**src/rtl/sync_fifo_buffer.sv**
```systemverilog
// ---------------------------------------------------------------------------
// sync_fifo_buffer
//   Single-clock FIFO storage stage. Words written on the write port come back
//   in order on the read port one cycle after an accepted read. The stage
//   reports occupancy and full/empty flags, and pulses flags for rejected
//   requests. Storage is a plain array with a registered read so it maps onto
//   block RAM. The array is never reset; only pointers, count and outputs are.
//
// Ports
//   CLK        in   1        clock, all logic on the rising edge
//   reset      in   1        synchronous reset, active-high
//   wr_en      in   1        write request
//   din        in   WIDTH    write data, sampled when a write is accepted
//   rd_en      in   1        read request
//   dout       out  WIDTH    registered read data, holds when no read
//   dout_valid out  1        one-cycle pulse: dout carries a newly read word
//   full       out  1        count == DEPTH
//   empty      out  1        count == 0
//   count      out  AW+1     occupancy, 0..DEPTH
//   overflow   out  1        one-cycle pulse: write dropped (full, no read)
//   underflow  out  1        one-cycle pulse: read rejected (empty)
// ---------------------------------------------------------------------------
module sync_fifo_buffer #(
    parameter int WIDTH = 8,
    parameter int AW    = 5
) (
    input  logic             CLK,
    input  logic             reset,
    input  logic             wr_en,
    input  logic [WIDTH-1:0] din,
    input  logic             rd_en,
    output logic [WIDTH-1:0] dout,
    output logic             dout_valid,
    output logic             full,
    output logic             empty,
    output logic [AW:0]      count,
    output logic             overflow,
    output logic             underflow
);

    localparam int DEPTH = 2 ** AW;

    logic [WIDTH-1:0] mem [DEPTH];

    logic [AW-1:0]    wptr_reg;
    logic [AW-1:0]    rptr_reg;
    logic [AW:0]      count_reg;
    logic [AW:0]      count_next;
    logic             full_reg;
    logic             empty_reg;
    logic [WIDTH-1:0] dout_reg;
    logic             dout_valid_reg;
    logic             overflow_reg;
    logic             underflow_reg;

    logic             rd_ok;
    logic             wr_ok;

    // A read frees a slot in the same cycle, so a full FIFO still accepts a
    // write when a read is accepted alongside it.
    assign rd_ok = rd_en & ~empty_reg;
    assign wr_ok = wr_en & (~full_reg | rd_ok);

    always_comb begin
        count_next = count_reg;
        case ({wr_ok, rd_ok})
            2'b10:   count_next = count_reg + (AW+1)'(1);
            2'b01:   count_next = count_reg - (AW+1)'(1);
            default: count_next = count_reg;
        endcase
    end

    // Storage array: no reset so it can be inferred as block RAM. Reset still
    // blocks the write so a reset cycle leaves no side effects.
    always_ff @(posedge CLK) begin
        if (!reset && wr_ok) begin
            mem[wptr_reg] <= din;
        end
    end

    always_ff @(posedge CLK) begin
        if (reset) begin
            wptr_reg       <= '0;
            rptr_reg       <= '0;
            count_reg      <= '0;
            full_reg       <= 1'b0;
            empty_reg      <= 1'b1;
            dout_reg       <= '0;
            dout_valid_reg <= 1'b0;
            overflow_reg   <= 1'b0;
            underflow_reg  <= 1'b0;
        end else begin
            // Pointers wrap naturally at DEPTH because they are AW bits wide.
            if (wr_ok) begin
                wptr_reg <= wptr_reg + AW'(1);
            end
            // When full, rptr == wptr; the non-blocking read returns the old
            // word before the same-cycle write replaces it.
            if (rd_ok) begin
                dout_reg <= mem[rptr_reg];
                rptr_reg <= rptr_reg + AW'(1);
            end
            count_reg      <= count_next;
            // Flags come from the next count so they line up with count.
            full_reg       <= (count_next == (AW+1)'(DEPTH));
            empty_reg      <= (count_next == '0);
            dout_valid_reg <= rd_ok;
            overflow_reg   <= wr_en & ~wr_ok;
            underflow_reg  <= rd_en & empty_reg;
        end
    end

    assign dout       = dout_reg;
    assign dout_valid = dout_valid_reg;
    assign full       = full_reg;
    assign empty      = empty_reg;
    assign count      = count_reg;
    assign overflow   = overflow_reg;
    assign underflow  = underflow_reg;

endmodule
```
**config.mk**
```make
export PLATFORM = ihp-sg13g2
export DESIGN_NAME = sync_fifo_buffer
export DESIGN_NICKNAME = d
export VERILOG_FILES = /design/src/rtl/sync_fifo_buffer.sv
export SDC_FILE = /design/constraint.sdc
export NUM_CORES = 1
export LEC_CHECK = 0
export BUFFER_PORTS_ARGS = -buffer_cell sg13g2_buf_2
export CORE_MARGIN = 20
export CORE_UTILIZATION = 40
export DETAILED_ROUTE_END_ITERATION = 6
export PLACE_DENSITY = 0.57
export SLEW_MARGIN = 15
export SYNTH_ARGS = -nofsm -noshare
export SYNTH_HDL_FRONTEND = slang
export SYNTH_SLANG_ARGS = --single-unit
```
**constraint.sdc**
```tcl
create_clock -name CLK -period 3.2 [get_ports CLK]
set_input_delay 0.64 -clock CLK [delete_from_list [all_inputs] [get_ports CLK]]
set_output_delay 0.64 -clock CLK [all_outputs]
set_load 0.03 [all_outputs]
```
==> results of run 1 <==
==> worst max-delay path by stage <==
stage,start,endpoint
finish,rd_en,mem[13][3]
detailed placement,rd_en,mem[13][6]
floorplan,wr_en,mem[17][0]
global placement,rd_en,mem[13][6]
global route,rd_en,mem[13][3]
CTS,rd_en,mem[13][3]
==> where the power goes <==
part           switching, mW  internal, mW  total, mW
logic                  0.314         0.389      0.703
clock network           1.07          2.04       3.11
registers             0.0732          5.06       5.14
total                   1.46          7.49       8.95
==> area by class of cell <==
type	count	area (sq um)	area share, %
tie cells	285	2070	7.24
clock buffers	50	2050	7.17
multi-input cells	558	9380	32.8
inverters	16	87.1	0.305
repair buffers	135	1040	3.63
flip-flops and latches	285	14000	48.8
==> worst reg2reg max path: stages (launching register included) <==
cell	delay, ns
dfrbpq_1	0.19
nand2b_2	0.18
a21oi_2	0.19
nand4_1	0.49
nor2b_1	0.65
mux2_1	0.27
==> cell families after synthesis <==
kind of cell | after synthesis | share of synthesized area (%)
AND/OR/NAND/NOR | 154 | 5.46
XOR/XNOR | 14 | 0.835
other | 1 | 0.0298
buffers and inverters | 122 | 4.07
multiplexers | 330 | 29.8
flip-flops | 285 | 57.4
AO/OA/AOI/OAI | 60 | 2.47
==> metal layers <==
| layer | up-vias | global-route usage, % |
|---|---|---|
| Metal1 | 4198 | - |
| Metal2 | 3610 | 15.7 |
| Metal3 | 63 | 13.5 |
| Metal4 | 0 | 0 |
| Metal5 | - | 0 |
==> metrics by stage <==
step / utilization [%] / area, sq um / setup slack [ns]
after floorplan: - / 26400 / 1.52
after global placement: 44.5 / 26500 / 0.666
after detailed placement: 44.5 / 26500 / 0.635
after CTS: 48.0 / 28600 / 0.969
after global routing: 48.0 / 28600 / 0.819
final: 48.0 / 28600 / 0.968
==> cells in the mapped netlist (all sizes together) <==
cell,n
a22oi,6
a221oi,6
or3,1
nor4,12
xnor2,11
mux2,267
o21ai,27
xor2,3
tiehi,1
a21oi,19
nor2b,16
dfrbpq,285
nor3,20
buf,106
inv,16
and2,8
nor2,52
or4,1
nand3,6
nand4,5
mux4,63
a21o,2
nand2,26
nand2b,6
and3,1
==> impl_results.md, run 1 <==
- Status: finished, final reports clean
- Cells after Synth: 966
- WHS Path Cells: 1
- GRT overflow: 0
- Worst flop-to-flop path endpoint: mem[13][3]
- RSZ-0062 raised after global routing: false
- Worst hold path class: register to register
- Initial DRC Count: 302
- Die H: 287 um
- Hold Vio Cnt, Final: 0
- Htree depth: 3
- Hold buffer count at CTS: 0
- Worst hold start: mem[10][1]
- Leakage: 2100 nW
- Tapcells: 0
- Total CTS buffers: 45
- Core area: 59600 sq um
- Clock Path Buffers: 3
- ANT cells: 0
- TritonCTS clock tree: built
- Max reg flops: 256
- Most frequent cells in the layout: 285 x dfrbpq_1, 285 x tiehi, 267 x mux2_1
- Skew-Pair Late Insertion Delay: 0.31 ns
- Initial core utilization: 40.9%
- P&R area growth vs syn: 17.4%
- Yosys warns: 1
- Tcrit/Tclk final: 69.7%
- CP peak stage delay: 0.64 ns
- Final TNS setup: 0 ns
- Initial antenna violation count: 0
- R2r setup slk: 1.10 ns
- Share of cells above drive strength 1: 6.55%
- Via density: 5.92
- First-pass GRT wire length: 66700 um
- Antenna Violating Nets Remaining: 0
- Total track usage: 7.26%
- Vias after detailed routing: 7871
- Fmax: 0.448 GHz
- Worst slew pin tran: 0.609 ns
- Distinct cells, synth: 31
- Post-synth top area share: 57.4%
- Final HPWL DP: 32300 um
- Die span in x: 287 um
- Vias in the first global route: 8791
- CP max stage cell: nor2b_1
- Maximum VDD drop: 0.0147 V
- Overall power: 8.95 mW
- WL final: 44900 um
- Crit start category: primary input
- Num ports: 31
- WP data arrival: 2.41 ns
- Post_cts resized: 0
- Mapped Area: 24300 sq um
- Layout Skew: 0.0108 ns
- Wire length on Metal4: 375 um
- Buffers on Ports: 30
- Routed WL per cell: 33.8 um
- Post-CTS Setup Bufs: 0
- Fillers: 3265
- Worst r2r src: empty
- Worst path depth: 6
- Pwr dens: 313 nW/um^2
- Endpoint, Worst Hold: mem[10][1]
- Synth Register Bits: 285
- Worst Path Max Fanout: 8
- Number of core rows: 64
- Tmin final: 2.23 ns
- Max-fanout violation count: 0
- Clock Pin Slew Worst Setup and Hold Paths: 0.03 ns
- R2R depth: 5
- Buffer and inverter count on the worst path: 1
- Worst slew margin: 75.7%
- Nets: 1338
- Sequential fraction of the synthesis area: 57.4%
- Routability cong.: 0.461
- Clock root buffer: buf_8
- Slew Viols, Final: 0
- Die area: 82200 sq um
- CTS sink cnt: 285
- Placed cells: 1279
- WHS: 0.313 ns
- Synth top area cells: dfrbpq_1 57%, mux2_1 20%, mux4_1 9.9%
- Max Cap Viol: 0
- Top layer in use: Metal4
- WL Metal2: 21600 um
- Critical-path cell list: buf_2 -> nand2b_2 -> a21oi_2 -> nand4_1 -> nor2b_1 -> mux2_1
- Top delay family on crit path: simple AND/OR/NAND/NOR gates
- CP Class: primary input to register
- Worst endpoint required time: 3.38 ns
- TritonRoute pass-1 iters: 4
- Metal3 wire len: 22900 um
- DR DRC count: 0
- Pin count of the biggest net entering global routing: 9
- Crit end category: register
- Post-synthesis area per instance: 25.2 sq um
- # setup viols final: 0
- Area leader, netlist: dfrbpq_1
- Fin cells: 1329
(Power assumes the default switching activity.)
==> inputs of run 2 (changes only) <==
clock period = 2.2 ns   (was 3.2 ns; I/O delays follow)
==> run 2 against run 1 <==
Against the previous run:
- worst hold slack is essentially flat
- core utilization grew 0.20 points
- count of clock-buffer cells in the layout is the same
- worst setup slack lost 0.50 ns
- sequential power grew 46%
- first-iteration DRC count grew 0.99%
- clock power grew 45%
- clock skew shrank 0.0049 ns
- via count grew 0.22%
- global-route usage grew 0.10 points
- sequential share of layout area shrank 0.21 points
- critical endpoint is now dout[5]
==> impl_results.md, run 2 (synthesized netlist as in run 1, its figures left out) <==
- Worst endpoint required time: 2.37 ns (-1.01 ns)
- Pin count of the biggest net entering global routing: 9 (unchanged)
- Placed cells: 1287 (+0.63%)
- Final HPWL DP: 33200 um (+2.8%)
- CP Class: register to register
- RSZ-0062 raised after global routing: false
- Most frequent cells in the layout: 285 x dfrbpq_1, 285 x tiehi, 267 x mux2_1
- Buffers on Ports: 30 (unchanged)
- Max reg flops: 256 (unchanged)
- Post_cts resized: 0 (unchanged)
- Via density: 5.90 (-0.38%)
- Fmax: 0.578 GHz
- Num ports: 31 (unchanged)
- TritonRoute pass-1 iters: 4 (unchanged)
- Worst Path Max Fanout: 8 (unchanged)
- R2r setup slk: 0.47 ns (-0.63 ns)
- Antenna Violating Nets Remaining: 0 (unchanged)
- Core area: 59600 sq um (unchanged)
- Layout Skew: 0.00595 ns (-0.00485 ns)
- Worst r2r src: rptr_reg[0]
- DR DRC count: 0 (unchanged)
- R2R depth: 7 (+2)
- Final TNS setup: 0 ns (unchanged)
- WHS Path Cells: 1 (unchanged)
- CTS sink cnt: 285 (unchanged)
- P&R area growth vs syn: 17.9%
- Pwr dens: 454 nW/um^2 (+45%)
- Clock Path Buffers: 3 (unchanged)
- Tcrit/Tclk final: 78.6%
- Post-CTS Setup Bufs: 0 (unchanged)
- Endpoint, Worst Hold: mem[19][2]
- Maximum VDD drop: 0.00421 V (-71%)
- Worst flop-to-flop path endpoint: dout[5]
- Clock Pin Slew Worst Setup and Hold Paths: 0.03 ns (about the same)
- # setup viols final: 0 (unchanged)
- Max-fanout violation count: 0 (unchanged)
- Initial core utilization: 40.9% (unchanged)
- GRT overflow: 0 (unchanged)
- Worst slew pin tran: 0.476 ns (-0.132 ns)
- Total CTS buffers: 45 (unchanged)
- Share of cells above drive strength 1: 8.08% (+1.5 points)
- CP peak stage delay: 0.47 ns (-0.17 ns)
- Initial DRC Count: 305 (+0.99%)
- Number of core rows: 64 (unchanged)
- Total track usage: 7.36% (+0.10 points)
- Htree depth: 3 (unchanged)
- Die area: 82200 sq um (unchanged)
- CP max stage cell: dfrbpq_1
- Vias after detailed routing: 7888 (+0.22%)
- Die span in x: 287 um (unchanged)
- Routed WL per cell: 34.1 um (+1.1%)
- WP data arrival: 1.90 ns (-0.51 ns)
- WL final: 45600 um (+1.7%)
- Leakage: 2100 nW (-0.17%)
- First-pass GRT wire length: 67900 um (+1.8%)
- Fin cells: 1337 (+0.60%)
- Worst slew margin: 81.0% (+5.3 points)
- Hold Vio Cnt, Final: 0 (unchanged)
- TritonCTS clock tree: built
- Nets: 1346 (+0.60%)
- Initial antenna violation count: 0 (unchanged)
- Crit start category: register
- Skew-Pair Late Insertion Delay: 0.31 ns (about the same)
- Slew Viols, Final: 0 (unchanged)
- Worst hold path class: register to register
- Clock root buffer: buf_8
- Core Util, Final: 48.2% (+0.20 points)
- Die H: 287 um (unchanged)
- Status: finished, final reports clean
- Vias in the first global route: 8779 (-0.14%)
- Critical-path cell list: buf_8 -> buf_1 -> mux4_1 -> inv_1 -> a221oi_1 -> nor3_1 -> a21oi_1
- Hold buffer count at CTS: 0 (unchanged)
- Routability cong.: 0.461 (about the same)
- Tapcells: 0 (unchanged)
- Max Cap Viol: 0 (unchanged)
- Worst hold start: mem[19][2]
- Crit end category: register
- Tmin final: 1.73 ns
- ANT cells: 0 (unchanged)
[run 2: critical path: cells and delay by family, from the launching register on]
family / cells / cell delay, ns
flops: 1 / 0.47
buf+inv: 3 / 0.44
mux: 1 / 0.19
simple gates: 1 / 0.10
compound gates: 2 / 0.40
[run 2: cell type report]
cell class / count / area, sq um
Clock buffer: 50 / 2050
Inverter: 16 / 87.1
Sequential cell: 285 / 14000
Timing Repair Buffer: 143 / 1160
Multi-Input combinational cell: 558 / 9380
Fill cell: 3262 / 30900
Tie cell: 285 / 2070
[run 2: metal layers]
layer / wire length, um / global-route usage (%)
Metal2: 22700 / 16.6
Metal5: 0 / 0
Metal3: 22400 / 13.1
Metal4: 567 / 0
[run 2: worst max path at each step]
stage,start,slack [ns],endpoint
final,rptr_reg[0],0.47,dout[5]
after global routing,rptr_reg[0],0.31,dout[0]
after CTS,rptr_reg[0],0.43,dout[0]
after detailed placement,rd_en,0.20,mem[2][1]
after global placement,rd_en,0.18,mem[16][0]
after floorplan,wr_en,0.72,mem[17][0]
[run 2: per-stage QoR]
stage               power, mW  hold slack (ns)  setup WS, ns  instance area, sq um
floorplan                8.31            0.297         0.724                 26400
global placement         8.58            0.307         0.177                 26700
detailed placement       8.58            0.309         0.195                 26700
CTS                      13.1            0.300         0.431                 28700
global route             13.4            0.298         0.305                 28700
finish                   13.0            0.313         0.471                 28700
[run 2: power breakdown]
group          internal [mW]  total, mW  switching, mW
Clock                   2.96       4.51           1.54
Combinational          0.575       1.04          0.460
Sequential              7.37       7.48          0.114
==> inputs of run 3 (changes only) <==
PLACE_DENSITY = 0.59   (was 0.57)
clock period = 1.5 ns   (was 2.2 ns; I/O delays follow)
==> run 3 against run 2 <==
Against the previous run:
- combinational power up 55%
- critical endpoint is now mem[15][4]
- count of clock-buffer cells in the layout did not move
- clock skew is 0.0029 ns higher
- sequential share of layout area fell by 1.5 points
- non-clock buffer count up 37
- core utilization increased by 1.5 points
- clock power grew 47%
- cell count up 2.8%
- first-iteration DRC count grew 10%
- power up 47%
==> impl_results.md, run 3 (synthesized netlist as in run 1, its figures left out) <==
- Pwr dens: 648 nW/um^2 (+43%)
- DR DRC count: 0 (unchanged)
- Die area: 82200 sq um (unchanged)
- Tmin final: 1.38 ns (-0.351 ns)
- Initial core utilization: 40.9% (unchanged)
- TritonRoute pass-1 iters: 4 (unchanged)
- Maximum VDD drop: 0.0138 V (+230%)
- CTS sink cnt: 285 (unchanged)
- Share of cells above drive strength 1: 10.9% (+2.8 points)
- Buffers on Ports: 30 (unchanged)
- Num ports: 31 (unchanged)
- First-pass GRT wire length: 67800 um (about the same)
- Crit start category: register
- # setup viols final: 0 (unchanged)
- Layout Skew: 0.00884 ns (+0.00289 ns)
- Status: finished, final reports clean
- Most frequent cells in the layout: 285 x dfrbpq_1, 285 x tiehi, 267 x mux2_1
- Number of core rows: 64 (unchanged)
- Max-fanout violation count: 0 (unchanged)
- WHS: 0.167 ns (-0.146 ns)
- WL final: 45900 um (+0.56%)
- Worst endpoint required time: 1.68 ns (-0.69 ns)
- Nets: 1383 (+2.7%)
- Die span in x: 287 um (unchanged)
- Hold buffer count at CTS: 0 (unchanged)
- Tapcells: 0 (unchanged)
- TritonCTS clock tree: built
- Antenna Violating Nets Remaining: 0 (unchanged)
- Worst slew margin: 84.1% (+3.1 points)
- Max Cap Viol: 0 (unchanged)
- Clock Pin Slew Worst Setup and Hold Paths: 0.03 ns (about the same)
- WP data arrival: 1.56 ns (-0.34 ns)
- Worst slew pin tran: 0.398 ns (-0.0777 ns)
- Skew-Pair Late Insertion Delay: 0.31 ns (about the same)
- Routability cong.: 0.486 (+5.4%)
- Initial DRC Count: 336 (+10%)
- Routed WL per cell: 33.4 um (-2.1%)
- P&R area growth vs syn: 21.7%
- R2r setup slk: 0.12 ns (-0.35 ns)
- Total CTS buffers: 45 (unchanged)
- Slew Viols, Final: 0 (unchanged)
- Pin count of the biggest net entering global routing: 9 (unchanged)
- Fmax: 0.726 GHz (+25%)
- Htree depth: 3 (unchanged)
- Pre-CTS setup slack: -0.0127 ns (-0.208 ns)
- Hold Vio Cnt, Final: 0 (unchanged)
- Clock root buffer: buf_8
- Die H: 287 um (unchanged)
- Vias after detailed routing: 8142 (+3.2%)
- Initial antenna violation count: 0 (unchanged)
- ANT cells: 0 (unchanged)
- Vias in the first global route: 8975 (+2.2%)
- Worst Path Max Fanout: 8 (unchanged)
- Worst hold path class: primary input to register
- Tcrit/Tclk final: 91.9% (+13 points)
- Core area: 59600 sq um (unchanged)
- Final HPWL DP: 33600 um (+1.4%)
- Total track usage: 7.39% (+0.027 points)
- CP Class: register to register
- Worst setup margin: 0.122 ns (-0.349 ns)
- GRT overflow: 0 (unchanged)
- Clock Path Buffers: 3 (unchanged)
- Crit end category: register
- Max reg flops: 256 (unchanged)
- Via density: 5.93 (+0.44%)
- Leakage: 2070 nW (-1.5%)
-- run 3: changes by cell type in the layout (fill, tap and decap cells not counted), sizes merged --
cell	delta
buf	+37
-- run 3: layout make-up --
cell class	count	area, sq um
inverters	16	87.1
fillers	3224	30000
tie cells	285	2070
clock buffers	50	2050
flip-flops and latches	285	14000
multi-input cells	558	9380
repair buffers	180	2070
-- run 3: routing by layer --
metal	vias to the layer above	part of all wire, %	wire length (um)	global-route usage [%]
Metal5	-	0.37	168	0
Metal4	7	2.3	1070	0.168
Metal3	126	48	21900	13.1
Metal2	3706	49	22700	16.6
Metal1	4303	-	-	-
-- run 3: worst max-delay path, stage by stage, from the launching register on --
cell and delay [ns]:
dfrbpq_1 0.20, nand2b_2 0.13, a21oi_2 0.12, nand4_1 0.21, buf_2 0.19, nor2b_1 0.10, buf_8 0.13, mux2_1 0.17
-- run 3: worst paths after layout --
check / start / cells after the start / endpoint
worst max-delay path: empty / 7 / mem[15][4]
worst min-delay path: rd_en / 2 / underflow
worst max register to register: empty / 7 / mem[15][4]
worst min register to register: mem[27][3] / 1 / mem[27][3]
-- run 3: per-stage QoR --
stage	power, mW	cell area [sq um]	setup TNS, ns	util, %	instances
after global routing	19.7	29600	-0.000709	49.7	1374
after global placement	12.6	27600	-0.00582	46.3	1323
final	19.2	29600	0	49.7	1374
after CTS	19.3	29600	0	49.7	1373
after floorplan	12.2	26400	0	-	1250
after detailed placement	12.7	27600	-0.0838	46.3	1323
-- run 3: what timing repair did --
action,CTS,global route
setup endpoints to repair,0,24
setup buffers,0,1
resized for setup,0,2
-- run 3: power breakdown --
group | switching (mW) | total (mW) | internal (mW)
clock | 2.28 | 6.63 | 4.35
combinational | 0.711 | 1.61 | 0.899
sequential | 0.155 | 11.0 | 10.8
total | 3.14 | 19.2 | 16.0
